`src/rtl/fixedpoint_formatter_pipe_if.sv`:
```
// Purpose : bundles the input beat, output beat and sticky-overflow signals of the formatter.
// Latency : none, wiring only.
// Backpr. : carries valid/ready for both sides; slave is the formatter, master is its environment.
interface fixedpoint_formatter_pipe_if #(
  parameter int LANES = 4,
  parameter int IN_W  = 32,
  parameter int OUT_W = 16
);
  logic                   valid_i;
  logic                   ready_o;
  logic [LANES*IN_W-1:0]  data_i;
  logic [1:0]             mode_i;
  logic                   sat_en_i;
  logic                   valid_o;
  logic                   ready_i;
  logic [LANES*OUT_W-1:0] data_o;
  logic [LANES-1:0]       ovf_o;
  logic [LANES-1:0]       sticky_ovf_o;
  logic                   clr_i;

  modport slave (
    input  valid_i, data_i, mode_i, sat_en_i, ready_i, clr_i,
    output ready_o, valid_o, data_o, ovf_o, sticky_ovf_o
  );

  modport master (
    output valid_i, data_i, mode_i, sat_en_i, ready_i, clr_i,
    input  ready_o, valid_o, data_o, ovf_o, sticky_ovf_o
  );
endinterface

```
`src/rtl/fixedpoint_formatter_pipe.sv`:
```
// Purpose : multi-lane signed fixed-point narrowing: round away SHIFT LSBs, then saturate or wrap.
// Latency : 2 cycles input transfer to valid_o, 1 beat/cycle throughput.
// Backpr. : two-stage skid-free pipeline; ready_o drops only when both stages hold a beat and ready_i=0.
module fixedpoint_formatter_pipe #(
  parameter int IN_W  = 32,
  parameter int OUT_W = 16,
  parameter int SHIFT = 16,
  parameter int LANES = 4
) (
  input  logic                      clk_i,
  input  logic                      rst_i,
  fixedpoint_formatter_pipe_if.slave bus
);

  // Rounded value keeps one extra bit above the shifted word so the +1 never wraps.
  localparam int RW = IN_W - SHIFT + 1;
  localparam logic [SHIFT-1:0] HALF = SHIFT'(1) << (SHIFT - 1);

  logic                            w_en1;
  logic                            w_en2;
  logic                            w_oxfer;
  logic [LANES-1:0][RW-1:0]        w_round;
  logic [LANES-1:0][OUT_W-1:0]     w_fmt;
  logic [LANES-1:0]                w_ovf;

  logic                            r_s1_vld;
  logic                            r_s1_sat;
  logic [LANES-1:0][RW-1:0]        r_s1_r;
  logic                            r_vld;
  logic [LANES-1:0][OUT_W-1:0]     r_dat;
  logic [LANES-1:0]                r_ovf;
  logic [LANES-1:0]                r_sticky;

  // Output stage advances when empty or drained; stage 1 advances when empty or stage 2 moves.
  assign w_en2   = ~r_vld | bus.ready_i;
  assign w_en1   = ~r_s1_vld | w_en2;
  assign w_oxfer = r_vld & bus.ready_i;

  for (genvar k = 0; k < LANES; k++) begin : g_lane
    logic [IN_W-1:0]      w_x;
    logic [RW-1:0]        w_q;
    logic [SHIFT-1:0]     w_f;
    logic                 w_inc;
    logic [RW-OUT_W:0]    w_top;

    assign w_x = bus.data_i[k*IN_W +: IN_W];
    // Arithmetic shift: sign bit duplicated into the extra headroom bit.
    assign w_q = {w_x[IN_W-1], w_x[IN_W-1:SHIFT]};
    assign w_f = w_x[SHIFT-1:0];

    // Rounding increment chosen by the beat's mode; reserved code falls back to floor.
    always_comb begin
      case (bus.mode_i)
        2'b01:   w_inc = (w_f >= HALF);
        2'b10:   w_inc = (w_f > HALF) | ((w_f == HALF) & w_q[0]);
        default: w_inc = 1'b0;
      endcase
    end

    assign w_round[k] = w_q + RW'(w_inc);

    // In range only if every bit from the OUT_W sign position upward agrees.
    assign w_top    = r_s1_r[k][RW-1:OUT_W-1];
    assign w_ovf[k] = ~((&w_top) | ~(|w_top));
    assign w_fmt[k] = (w_ovf[k] & r_s1_sat)
                    ? {r_s1_r[k][RW-1], {(OUT_W-1){~r_s1_r[k][RW-1]}}}
                    : r_s1_r[k][OUT_W-1:0];
  end

  // Stage 1: capture the rounded lanes and the saturate flag that travels with the beat.
  always_ff @(posedge clk_i) begin
    if (rst_i) begin
      r_s1_vld <= 1'b0;
      r_s1_sat <= 1'b0;
      r_s1_r   <= '0;
    end else if (w_en1) begin
      r_s1_vld <= bus.valid_i;
      if (bus.valid_i) begin
        r_s1_r   <= w_round;
        r_s1_sat <= bus.sat_en_i;
      end
    end
  end

  // Stage 2: range-checked result; held untouched while stalled downstream.
  always_ff @(posedge clk_i) begin
    if (rst_i) begin
      r_vld <= 1'b0;
      r_dat <= '0;
      r_ovf <= '0;
    end else if (w_en2) begin
      r_vld <= r_s1_vld;
      if (r_s1_vld) begin
        r_dat <= w_fmt;
        r_ovf <= w_ovf;
      end
    end
  end

  // Sticky overflow: a set on an output transfer overrides a same-cycle clear.
  always_ff @(posedge clk_i) begin
    if (rst_i) begin
      r_sticky <= '0;
    end else begin
      r_sticky <= (bus.clr_i ? '0 : r_sticky) | ({LANES{w_oxfer}} & r_ovf);
    end
  end

  assign bus.ready_o      = w_en1;
  assign bus.valid_o      = r_vld;
  assign bus.data_o       = r_dat;
  assign bus.ovf_o        = r_ovf;
  assign bus.sticky_ovf_o = r_sticky;

endmodule

```
`src/flat_wrapper.sv`:
```
// flat-port wrapper written by rule: the top's interface ports become plain ports
module fixedpoint_formatter_pipe_flat 
#(
  parameter int IN_W  = 32,
  parameter int OUT_W = 16,
  parameter int SHIFT = 16,
  parameter int LANES = 4
)
  (clk_i, rst_i, bus_valid_i, bus_data_i, bus_mode_i, bus_sat_en_i, bus_ready_i, bus_clr_i, bus_ready_o, bus_valid_o, bus_data_o, bus_ovf_o, bus_sticky_ovf_o);
  fixedpoint_formatter_pipe_if #(.LANES(LANES), .IN_W(IN_W), .OUT_W(OUT_W)) bus_i ();
  input  logic clk_i;
  input  logic rst_i;
  input wire logic [$bits(bus_i.valid_i)-1:0] bus_valid_i;
  input wire logic [$bits(bus_i.data_i)-1:0] bus_data_i;
  input wire logic [$bits(bus_i.mode_i)-1:0] bus_mode_i;
  input wire logic [$bits(bus_i.sat_en_i)-1:0] bus_sat_en_i;
  input wire logic [$bits(bus_i.ready_i)-1:0] bus_ready_i;
  input wire logic [$bits(bus_i.clr_i)-1:0] bus_clr_i;
  output wire logic [$bits(bus_i.ready_o)-1:0] bus_ready_o;
  output wire logic [$bits(bus_i.valid_o)-1:0] bus_valid_o;
  output wire logic [$bits(bus_i.data_o)-1:0] bus_data_o;
  output wire logic [$bits(bus_i.ovf_o)-1:0] bus_ovf_o;
  output wire logic [$bits(bus_i.sticky_ovf_o)-1:0] bus_sticky_ovf_o;
  assign bus_i.valid_i = bus_valid_i;
  assign bus_i.data_i = bus_data_i;
  assign bus_i.mode_i = bus_mode_i;
  assign bus_i.sat_en_i = bus_sat_en_i;
  assign bus_i.ready_i = bus_ready_i;
  assign bus_i.clr_i = bus_clr_i;
  assign bus_ready_o = bus_i.ready_o;
  assign bus_valid_o = bus_i.valid_o;
  assign bus_data_o = bus_i.data_o;
  assign bus_ovf_o = bus_i.ovf_o;
  assign bus_sticky_ovf_o = bus_i.sticky_ovf_o;
  fixedpoint_formatter_pipe #(.IN_W(IN_W), .OUT_W(OUT_W), .SHIFT(SHIFT), .LANES(LANES)) u_core (.clk_i(clk_i), .rst_i(rst_i), .bus(bus_i));
endmodule
```
`config.mk`:
```
export PLATFORM = asap7
export DESIGN_NAME = fixedpoint_formatter_pipe_flat
export DESIGN_NICKNAME = d
export VERILOG_FILES = /design/src/rtl/fixedpoint_formatter_pipe_if.sv /design/src/rtl/fixedpoint_formatter_pipe.sv /design/src/flat_wrapper.sv
export SDC_FILE = /design/constraint.sdc
export NUM_CORES = 1
export LEC_CHECK = 0
export BUFFER_PORTS_ARGS = -buffer_cell BUFx2_ASAP7_75t_R
export CAP_MARGIN = 20
export CELL_PAD_IN_SITES_DETAIL_PLACEMENT = 0
export CELL_PAD_IN_SITES_GLOBAL_PLACEMENT = 1
export CORE_ASPECT_RATIO = 1.75
export CORE_UTILIZATION = 40
export CORNER = TC
export CTS_BUF_LIST = BUFx4_ASAP7_75t_R
export CTS_CLUSTER_SIZE = 24
export DETAILED_ROUTE_END_ITERATION = 12
export GPL_ROUTABILITY_DRIVEN = 0
export GPL_TIMING_DRIVEN = 0
export MAX_ROUTING_LAYER = M5
export PLACE_DENSITY_LB_ADDON = 0.08
export SYNTH_ARGS = -nofsm -noshare
export SYNTH_HDL_FRONTEND = slang
export SYNTH_SLANG_ARGS = --single-unit
```
`constraint.sdc`:
```
# times in ps, capacitances in fF
create_clock -name clk_i -period 265 [get_ports clk_i]
set_clock_uncertainty 20 [all_clocks]
set_input_delay 39.75 -clock clk_i [delete_from_list [all_inputs] [get_ports clk_i]]
set_output_delay 39.75 -clock clk_i [all_outputs]
set_load 0.5 [all_outputs]
```
=== Word-level counts from Yosys, hierarchy flattened ===
Index checks and enable logic that the tools add are counted.
Widths: inputs -> output; s select.

* Latch bits: 0
* Bits of input ports: 136
* ROM bits: 0
* Memory bits (writable): 0
* Output and inout port bits: 74
* Bits in registers: 143
* Memories kept: 0

* Eq/ne operators: 6
* Add/sub/neg operators: 4
* Shift-type cells: 0
* Multipliers: 0
* Multiplexer cells: 9
* Divide/modulo/power cells: 0
* Magnitude comparators: 8
* Bitwise operators: 35
* Reductions and logical operators: 10

{| class="wikitable"
|+ Operators by type and width
! cell !! count
|-
| $add 16x2->17 || 4
|-
| $eq 16x16->1 const B || 4
|-
| $ge 16x16->1 const B || 4
|-
| $gt 16x16->1 const B || 4
|-
| $mux 16 || 4
|-
| $not 1->1 || 14
|-
| $reduce_and 2->1 || 6
|-
| $or 1x1->1 || 10
|-
| $and 1x1->1 || 9
|-
| $pmux 1 s2 || 4
|-
| $reduce_or 2->1 || 4
|-
| $and 4x4->4 || 1
|-
| $mux 4 || 1
|-
| $or 4x4->4 || 1
|-
| $eq 2x1->1 const B || 1
|-
| $eq 2x2->1 const B || 1
|}

=== Logic depth before layout (Yosys ltp) ===
Gate-level depths: netlist of the first run.

* Word-level depth: 6
* Depth in mapped cells: 7

=== Worst setup path after synthesis of the first run ===
OpenSTA, ideal clock, no wires.

* Kind: reg2reg
* Start point: register u_core.r_s1_vld
* End point: register u_core.r_s1_r, in the netlist u_core.g_lane[3].w_top[1]
* Slack: -1.9 ps
* Cell stages (with the launch flop): 8
* Setup time: 17.2 ps
* Data arrival time: 229.7 ps
* Path buffers: 3
* Data required time: 227.8 ps
* Cell sequence: DFFHQNx1 -> OR3x1 -> BUFx6f -> AND2x4 -> BUFx4f -> BUFx6f -> OAI22x1 -> AND2x2

* Word-level cells in the longest chain between the ends: 3

{| class="wikitable"
|+ RTL lines
! what !! line !! RTL
|-
| start, declared || fixedpoint_formatter_pipe.sv:26 || <nowiki>logic r_s1_vld;</nowiki>
|-
| start signal, assigned || fixedpoint_formatter_pipe.sv:77 || <nowiki>r_s1_vld <= bus.valid_i;</nowiki>
|-
| $not 1->1 || fixedpoint_formatter_pipe.sv:36 || <nowiki>assign w_en1 = ~r_s1_vld | w_en2;</nowiki>
|-
| $or 1x1->1 || fixedpoint_formatter_pipe.sv:36 ||
|-
| net bus_ready_o || flat_wrapper.sv:19 || <nowiki>output wire logic [$bits(bus_i.ready_o)-1:0] bus_ready_o;</nowiki>
|-
| $reduce_and 2->1 (no source line) || -- ||
|-
| end signal, assigned || fixedpoint_formatter_pipe.sv:79 || <nowiki>r_s1_r <= w_round;</nowiki>
|-
| end, declared || fixedpoint_formatter_pipe.sv:28 || <nowiki>logic [LANES-1:0][RW-1:0] r_s1_r;</nowiki>
|}

The timed path passes the listed nets, and every way through them passes these cells.
A chain may end at the register's enable or synchronous reset.

=== Worst setup path in the final report of the first run ===
* Start point: register u_core.r_vld (netlist: u_core.bus.valid_o)
* End point: output port bus_ready_o

* Word-level cells in the longest chain between the ends: 3

{| class="wikitable"
|+ RTL lines
! what !! line !! RTL
|-
| start, declared || fixedpoint_formatter_pipe.sv:29 || <nowiki>logic r_vld;</nowiki>
|-
| start signal, assigned || fixedpoint_formatter_pipe.sv:92 || <nowiki>r_vld <= r_s1_vld;</nowiki>
|-
| $not 1->1 || fixedpoint_formatter_pipe.sv:35 || <nowiki>assign w_en2 = ~r_vld | bus.ready_i;</nowiki>
|-
| $or 1x1->1 || fixedpoint_formatter_pipe.sv:35 ||
|-
| $or 1x1->1 || fixedpoint_formatter_pipe.sv:36 ||
|-
| end, declared || flat_wrapper.sv:19 ||
|}

Every way passes these cells.

==> impl_metrics.csv, run 1 <==
group,metric,value,unit
outcome,status,"complete, but fails checks",
outcome,violations,"negative setup slack",
cts,cts_sinks,143,
cts,cts_inserted_buffers,17,
floorplanning,dieArea,359,µm²
route,route.detailed.drc,0,
cts,cts_root_buf,"BUFx4",
route,drt-initial-drc-count,129,
placed_design,io_buffer_count,207,
floorplanning,fp.dieH,24.3,µm
critical_path,max_stage_delay,57,ps
global_route,grt_pass1_wl,4650,µm
route,wl,3110,µm
cells_and_area,fillers,1622,
cells_and_area,area_growth,33.7,%
power,ir_drop,3.44,mV
critical_path,end_kind,"output pin",
critical_path,slowest_stage,"DFFHQNx1",
sta,drv_slew,0,
placed_design,place_ws,-34.0,ps
yosys,syn_inst,862,
cells_and_area,n_antenna_cell,0,
route,detail_route.wl_per_cell,2.16,µm
critical_path,critPathLaunchType,"flop",
sta,hold_viol_final,0,
floorplanning,coreArea,281,µm²
critical_path,cp.arrival,216,ps
cells_and_area,post-route-util,0.543,
cts,cts_tree,"done",
sta,rsz0062_at_grt,"yes",
sta,tns,-10.3,ps
power,leakagePower,134,nW
sta,period_needed,275,ps
yosys,synth_seq_area_share,0.365,
placed_design,dpl.hpwl,2440,µm
floorplanning,start_util,0.406,
sta,fin_ws,-10.3,ps
cells_and_area,nNetsFinal,1395,
yosys,synth_cell_types,33,
global_route,grt_pass1_vias,9165,
critical_path,critPathRequiredTime,205,ps
critical_path,cp_top_family,"flip-flops",
critical_path,worstPathCellList,"OR3x1, BUFx6f, BUFx6f",
route,via_per_inst,6.56,
power,p_per_area,9700,nW/µm²
sta,max_freq,3630,MHz
cells_and_area,drive_above_1_share,0.554,
critical_path,path_class,"flop to output pin",
floorplanning,num_io_pins,210,
global_route,overflow,0,
global_route,grt_max_degree,17,
route,vias,9421,
yosys,yosysWarnings,1,
sta,worstMarginPinSlew,67.5,ps
critical_path,cp_max_fo,4,
cts,clockBufferDepth,2,
global_route,track_usage,0.138,
sta,setup_violations,1,
yosys,synthesis.nets,998,
critical_path,path_common_cell,"BUFx6f",
critical_path,critPathBufInv,2,
cts,clock_latency,78,ps
hold_path,min_path_type,"input port to flop",
sta,relSlewSlack,0.789,
yosys,synth_area_per_cell,0.132,µm²
route,drtAntennaViolNets,0,
floorplanning,die_w,14.8,µm
floorplanning,rows,82,
yosys,synth_area,114,µm²
yosys,ys_ff_latch,143,
sta,period_share,1.04,
job,drv_cap,0,
cts,clkTransAtPathRegs,25,ps
route,dr.pass1.iters,4,
cts,htreeDepth,4,
==> report_power, final <==
part	switching [W]	internal, W
Clock	0.000255	0.000145
Sequential	0.0000265	0.000689
Combinational	0.000170	0.000194
Total	0.000452	0.00103
==> area by class of cell <==
| class | count | area (µm²) | area share |
|---|---|---|---|
| multi-input combinational | 551 | 63.2 | 0.414 |
| sequential | 143 | 41.7 | 0.273 |
| timing repair buffer | 381 | 28.4 | 0.186 |
| buffer | 60 | 6.87 | 0.0450 |
| tap | 164 | 4.78 | 0.0314 |
| inverter | 105 | 4.61 | 0.0302 |
| clock buffer | 18 | 1.84 | 0.0120 |
| clock inverter | 14 | 1.17 | 0.00765 |
==> final timing paths <==
kind	start	end	slack [ps]	depth (start not counted)
max	u_core.bus.valid_o	bus_ready_o	-10	3
min reg2reg	u_core.r_s1_r[29]	u_core.r_s1_r[29]	36	1
max reg2reg	u_core.bus.valid_o	u_core.r_s1_r[44]	2	6
min	bus_data_i[50]	u_core.r_s1_r[19]	4	5
==> synth_stat cells <==
cell      count  area [µm²]
OR5x1         6       0.700
AND5x2        1       0.292
OAI22x1      10        1.46
XNOR2x2      36        5.77
OAI21x1      66        7.70
AOI211x1      6        1.05
XOR2x2        6       0.962
AND4x1       13        1.33
NOR2x1       14        1.22
BUFx4f        1       0.117
NAND2x2       1       0.146
NOR3x1        1       0.160
AOI221x1      2       0.408
AO21x1       46        4.02
BUFx2        41        2.99
DFFHQNx1    143        41.7
INVx1       105        4.59
AND2x2       34        2.97
OR3x2         2       0.204
OA31x2       12        2.62
AND4x2        1       0.117
AOI21x1      56        6.53
AND5x1       11        1.28
BUFx6f        5       0.729
OR3x1        22        1.92
OR4x1        13        1.33
NAND2x1      25        2.19
OA211x2     106        12.4
OR2x2         5       0.437
AND3x1       35        3.06
BUFx3        16        1.40
AND2x4        4       0.583
OA21x2       17        1.74
==> state kept, by name, indices dropped and copies added, names as in the netlist <==
register and cells:
u_core.bus.data_o 64, u_core.r_s1_sat 1, u_core.bus.sticky_ovf_o 4, u_core.bus.ovf_o 4, u_core.bus.valid_o 1, u_core.r_s1_vld 1
u_core.r_s1_r 60, u_core.g_lane.w_top 8
==> tightest hold or removal path: cells and delay by family <==
| kind | cells | cell delay, ps |
|---|---|---|
| buffers and inverters | 3 | 52 |
| AO/OA/AOI/OAI | 1 | 16 |
| AND/OR/NAND/NOR | 1 | 10 |
==> layer usage <==
layer,wire [µm],share of wire,GRT usage
M5,93,0.030,0.0295
M6,0,0,-
M4,213,0.069,0.0346
M7,0,0,-
M3,1670,0.54,0.240
M2,1130,0.36,0.206
==> placed cells by master, fill, tap and decap left out, types with 7 or more instances in the layout <==
cell and count:
NAND2x1 24, AND5x1 11, AOI21x1 56, OAI21x1 66, OA31x2 12, BUFx6f 15
BUFx3 24, OA211x2 106, NOR2x1 9, BUFx12f 7, DFFHQNx1 143, AND3x1 35
OAI22x1 10, OR3x1 22, BUFx4f 8, OA21x2 17, INVx1 104, AO21x1 46
OR4x1 13, BUFx2 387, BUFx4 18, AND4x1 13, AND2x2 31, XNOR2x2 36
==> stage by stage <==
step / hold slack, ps / cells / power [W] / instance area [µm²]
finish: 4.38 / 1436 / 0.00148 / 153
floorplan: 27.7 / 862 / 0.000943 / 114
CTS: 0.0388 / 1422 / 0.00148 / 150
detailed placement: 36.0 / 1233 / 0.00105 / 134
global route: 0.217 / 1436 / 0.00153 / 153
global placement: 36.4 / 1233 / 0.00105 / 134
==> cell families after synthesis <==
kind of cell,share of synthesized area
AO/OA/AOI/OAI,0.332
XOR/XNOR,0.0590
buffers and inverters,0.0861
flip-flops,0.365
AND/OR/NAND/NOR,0.157
==> what timing repair did <==
item,CTS,global route
pin swaps,3,10
endpoints found under the setup margin,115,76
hold buffers,147,8
cloned,0,2
resized for setup,47,29
setup buffers,10,7
endpoints found under the hold margin,73,10
No activity file was read; power rests on OpenSTA's default activity.
==> run 2, diff against run 1 <==
--- a/config.mk
+++ b/config.mk
@@ -10,7 +10,7 @@
 export CELL_PAD_IN_SITES_DETAIL_PLACEMENT = 0
 export CELL_PAD_IN_SITES_GLOBAL_PLACEMENT = 1
 export CORE_ASPECT_RATIO = 1.75
-export CORE_UTILIZATION = 40
+export CORE_UTILIZATION = 38
 export CORNER = TC
 export CTS_BUF_LIST = BUFx4_ASAP7_75t_R
 export CTS_CLUSTER_SIZE = 24
==> run 2 against run 1 <==
Compared with the run above:
- sequential cell count unchanged
- worst hold slack improved by 0.66 ps
- maximum frequency decreased by 3.4%
- critical path depth increased by 5
- final cell count increased by 2.1%
- the flow still finishes with violations (negative setup slack)
- register-to-register slack got worse by 22 ps
- global-route usage decreased by 0.058 points
- combinational power increased by 8.8%
==> impl_metrics.csv, run 2 (synthesis gave the netlist of run 1 again) <==
group,metric,value,unit
outcome,status,"complete, but fails checks",
outcome,violations,"negative setup slack",
cells_and_area,area_growth,38.8,%
critical_path,path_class,"flop to flop",
placed_design,dpl.hpwl,2470,µm
placed_design,io_buffer_count,207,
critical_path,slowest_stage,"DFFHQNx1",
global_route,grt_pass1_wl,4920,µm
floorplanning,num_io_pins,210,
floorplanning,rows,84,
critical_path,timing.rr.start,"u_core.bus.valid_o",
route,wl_m3,1820,µm
global_route,grtUsagem2,0.204,
floorplanning,dieArea,376,µm²
cells_and_area,final_common_cell,"BUFx2",
critical_path,critPathLaunchType,"flop",
route,dr_wl_m4,198,µm
global_route,grt_max_degree,17,
route,detail_route.wl_per_cell,2.26,µm
critical_path,r2r-end,"u_core.r_s1_r[13]",
cts,htreeDepth,4,
cts,cts_tree,"done",
hold_path,hold_depth,5,
route,route.detailed.drc,0,
cells_and_area,post-route-util,0.534,
critical_path,rr_worst_depth,8,
route,drtAntennaViolNets,0,
sta,relSlewSlack,0.768,
global_route,gr-max-usage-layer,"M3",
critical_path,r2r_slack,-20,ps
critical_path,critPathRequiredTime,311,ps
cells_and_area,nNetsFinal,1421,
sta,setup_violations,83,
critical_path,max_stage_delay,63,ps
cts,cts_inserted_buffers,17,
route,via_per_inst,6.61,
route,dr.pass1.iters,4,
sta,rsz0062_at_grt,"yes",
sta,worstMarginPinSlew,74.3,ps
route,wl,3320,µm
cells_and_area,n_antenna_cell,0,
cts,clockBufferDepth,2,
critical_path,path_common_cell,"BUFx12f",
global_route,grt_util_m4,0.0291,
global_route,track_usage,0.137,
cells_and_area,drive_above_1_share,0.569,
cts,clock_latency,79,ps
route,drt-initial-drc-count,117,
cts,clkTransAtPathRegs,26,ps
critical_path,cp_top_family,"buffers and inverters",
critical_path,critPathBufInv,4,
floorplanning,die_w,15.1,µm
route,wl_m2,1170,µm
sta,period_needed,285,ps
placed_design,place_ws,-33.6,ps
cts,cts_root_buf,"BUFx4",
hold_path,min_to,"u_core.r_s1_r[18]",
critical_path,worstPathCellList,"OR3x1, BUFx6f, BUFx3, AND2x4, BUFx12f, BUFx12f, AOI21x1, OA21x2",
hold_path,min_path_type,"input port to flop",
floorplanning,start_util,0.385,
critical_path,cp.arrival,331,ps
critical_path,cp_max_fo,6,
cells_and_area,largest_reg_flops,64,
cts,cts_sinks,143,
sta,drv_slew,0,
floorplanning,fp.dieH,24.9,µm
critical_path,end_kind,"flop",
sta,fin_ws,-20.0,ps
hold_path,hp-start,"bus_data_i[49]",
sta,period_share,1.08,
sta,hold_viol_final,0,
floorplanning,coreArea,296,µm²
power,ir_drop,3.33,mV
cells_and_area,layout.cells.most_common_list,"390 x BUFx2, 143 x DFFHQNx1, 106 x OA211x2, 105 x INVx1, 66 x OAI21x1",
power,leakagePower,143,nW
sta,max_freq,3510,MHz
power,p_per_area,9590,nW/µm²
global_route,overflow,0,
global_route,grt_pass1_vias,9569,
global_route,gr-usage-m3,0.242,
route,vias,9688,
job,drv_cap,0,
## run 2: how the worst max path moves through the flow
| stage | from | endpoint | slack [ps] | cells after the start |
|---|---|---|---|---|
| 4_1_cts | u_core.bus.valid_o | bus_ready_o | -31 | 3 |
| 2_1_floorplan | u_core.r_s1_vld | u_core.g_lane[3].w_top[0] | 1 | 6 |
| 5_1_grt | u_core.bus.valid_o | bus_ready_o | -28 | 3 |
| 6_report | u_core.bus.valid_o | u_core.r_s1_r[13] | -20 | 8 |
| 3_5_place_dp | u_core.bus.valid_o | u_core.bus.data_o[49] | -34 | 6 |
| 3_3_place_gp | u_core.bus.valid_o | u_core.bus.data_o[48] | -34 | 6 |
## run 2: repair_timing
action,4_1_cts,5_1_grt
pin swaps,16,31
setup buffers,17,11
hold buffers,150,8
gates cloned,4,8
hold endpoints to repair,73,8
endpoints found under the setup margin,111,116
gates resized for setup,72,58
## run 2: stage by stage
step | hold WS (ps) | setup TNS [ps] | cells | total power [W] | cell area, µm²
6_report | 5.03 | -671 | 1466 | 0.00152 | 158
5_1_grt | -0.0442 | -1061 | 1466 | 0.00157 | 158
4_1_cts | 0.153 | -183 | 1440 | 0.00150 | 153
3_3_place_gp | 35.8 | -2300 | 1237 | 0.00105 | 134
2_1_floorplan | 27.7 | 0 | 862 | 0.000943 | 114
3_5_place_dp | 35.6 | -2321 | 1237 | 0.00105 | 134
## run 2: report_power, final
part / total (W) / internal, W / switching, W
Sequential: 0.000715 / 0.000689 / 0.0000266
Clock: 0.000407 / 0.000151 / 0.000256
Combinational: 0.000397 / 0.000217 / 0.000180
Total: 0.00152 / 0.00106 / 0.000463
## run 2: area by class of cell
class / count / area [µm²]
Buffer: 62 / 8.18
Multi-Input combinational cell: 551 / 63.6
Clock inverter: 13 / 1.11
Timing Repair Buffer: 405 / 32.4
Sequential cell: 143 / 41.7
Inverter: 105 / 4.59
Fill cell: 1704 / 138
Clock buffer: 19 / 1.94
Tap cell: 168 / 4.90
## run 2: worst min-delay path, stage by stage
cell and delay (ps):
BUFx2 15, BUFx2 20, BUFx2 21, NOR2x2 10, AOI211x1 15
## run 2: layer usage
metal  part of all wire  up-vias
M3                 0.55      427
M1                    -     3902
M4                0.060      133
M7                    0        -
M5                0.038        0
M6                    0        0
M2                 0.35     5226
==> run 3, diff against run 2 <==
--- a/config.mk
+++ b/config.mk
@@ -13,7 +13,7 @@
 export CORE_UTILIZATION = 38
 export CORNER = TC
 export CTS_BUF_LIST = BUFx4_ASAP7_75t_R
-export CTS_CLUSTER_SIZE = 24
+export CTS_CLUSTER_SIZE = 25
 export DETAILED_ROUTE_END_ITERATION = 12
 export GPL_ROUTABILITY_DRIVEN = 0
 export GPL_TIMING_DRIVEN = 0
==> constraint.sdc (replaced) <==
# times in ps, capacitances in fF
create_clock -name clk_i -period 370 [get_ports clk_i]
set_clock_uncertainty 20 [all_clocks]
set_input_delay 55.5 -clock clk_i [delete_from_list [all_inputs] [get_ports clk_i]]
set_output_delay 55.5 -clock clk_i [all_outputs]
set_load 0.5 [all_outputs]
==> run 3 against run 2 <==
Compared with the run above:
- the run now ends clean
- die area stayed put
- routed wire length decreased by 7.2%
- final cell count is 8.0% lower
- setup slack better by 71 ps
- power shrank 32%
- non-clock buffer count decreased by 118
==> impl_metrics.csv, run 3 (synthesis gave the netlist of run 1 again) <==
group,metric,value,unit
critical_path,critPathLaunchType,"flop",
sta,relSlewSlack,0.750,
critical_path,critPathRequiredTime,295,ps
cts,clock_latency,77,ps
route,highest_layer,"M5",
cts,cts_inserted_buffers,17,
outcome,status,"complete, no violations",
route,detail_route.wl_per_cell,2.29,µm
cts,cts_sinks,143,
route,drt-initial-drc-count,119,
power,ir_drop,2.08,mV
global_route,grt_max_degree,17,
floorplanning,fp.dieH,24.9,µm
cts,clockBufferDepth,2,
global_route,overflow,0,
global_route,grt_pass1_wl,4690,µm
route,vias,9045,
critical_path,r2r-end,"u_core.bus.data_o[52]",
cts,cts_tree,"done",
power,p_per_area,7210,nW/µm²
floorplanning,num_io_pins,210,
floorplanning,rows,84,
sta,setup_violations,0,
sta,drv_slew,0,
route,wl_m2,1160,µm
critical_path,end_kind,"output pin",
sta,period_needed,319,ps
route,drtAntennaViolNets,0,
sta,hold_viol_final,0,
cts,clkTransAtPathRegs,25,ps
critical_path,r2r_slack,58,ps
floorplanning,start_util,0.385,
cts,cts_root_buf,"BUFx4",
hold_path,hp-start,"bus_data_i[112]",
cts,cts_setup_buffers,0,
floorplanning,coreArea,296,µm²
cells_and_area,drive_above_1_share,0.514,
job,drv_cap,0,
sta,hold_ws,5.31,ps
critical_path,rr_worst_depth,6,
route,route.detailed.drc,0,
route,wl_m3,1620,µm
cells_and_area,layout.cells.most_common_list,"327 x BUFx2, 143 x DFFHQNx1, 106 x OA211x2, 105 x INVx1, 66 x OAI21x1",
route,dr.pass1.iters,4,
cells_and_area,final_common_cell,"BUFx2",
hold_path,min_path_type,"input port to flop",
critical_path,path_class,"flop to output pin",
route,dr_wl_m4,194,µm
sta,max_freq,3140,MHz
cells_and_area,final-instance-count-excl-fill,1348,
cells_and_area,largest_reg_flops,64,
sta,rsz0062_at_grt,"no",
critical_path,cp.arrival,243,ps
placed_design,dpl.hpwl,2470,µm
global_route,grt_pass1_vias,8830,
cells_and_area,nNetsFinal,1303,
sta,period_share,0.861,
cts,post_cts_resized,0,
global_route,track_usage,0.132,
floorplanning,dieArea,376,µm²
cells_and_area,n_antenna_cell,0,
critical_path,cp_max_fo,10,
critical_path,cp-endpoint,"bus_ready_o",
cts,htreeDepth,4,
critical_path,critPathLaunch,"u_core.bus.valid_o",
cts,ctsHoldBuffers,66,
power,leakagePower,121,nW
placed_design,io_buffer_count,207,
cells_and_area,area_growth,25.2,%
placed_design,place_inst,1237,
sta,worstMarginPinSlew,80.2,ps
route,via_per_inst,6.71,
critical_path,timing.rr.start,"u_core.bus.valid_o",
floorplanning,die_w,15.1,µm
sta,tns,0,ps
route,wl,3080,µm
-- run 3: cell types whose count changed in the layout (fill, tap and decap cells not counted), sizes merged --
cell  delta
INV      -2
BUF    -116
-- run 3: worst min path at each step --
stage                                      endpoint  slack, ps  cells past startpoint
after floorplan                   u_core.r_s1_r[59]         34                      1
after global placement            u_core.r_s1_r[25]         36                      1
after detailed placement          u_core.r_s1_r[31]         36                      1
after CTS                         u_core.r_s1_r[10]        0.3                      3
after global routing      u_core.g_lane[0].w_top[1]       0.05                      4
final                             u_core.r_s1_r[51]          5                      4
-- run 3: area by class of cell --
type	instances	area, µm²
sequential	143	41.7
timing repair buffer	286	20.8
clock inverter	11	0.816
inverter	105	4.59
multi-input combinational	551	62.6
clock buffer	21	2.14
buffer	63	5.23
tap	168	4.90
fill	1606	154
-- run 3: routing by layer --
layer / vias to the layer above / global-route usage
M7: - / -
M6: 0 / -
M5: 0 / 0.0323
M4: 100 / 0.0308
M3: 423 / 0.222
M2: 4856 / 0.204
M1: 3666 / -
-- run 3: worst max-delay path: stages, from the launching register on --
cell,delay [ps]
DFFHQNx1,65
OR3x1,46
BUFx6f,29
BUFx2,22
-- run 3: metrics by stage --
stage	total power [W]	setup slack, ps	util	area (µm²)
finish	0.00103	51.3	0.482	143
global route	0.00106	39.9	0.482	143
CTS	0.00104	49.0	0.479	142
detailed placement	0.000751	45.6	0.452	134
global placement	0.000750	45.2	0.452	134
floorplan	0.000675	103	-	114
-- run 3: report_power, final --
group / internal, W / total, W / switching (W) / leakage [nW]
registers: 0.000493 / 0.000512 / 0.0000189 / 32.3
logic: 0.000118 / 0.000233 / 0.000115 / 85.1
clock network: 0.000112 / 0.000285 / 0.000173 / 3.38
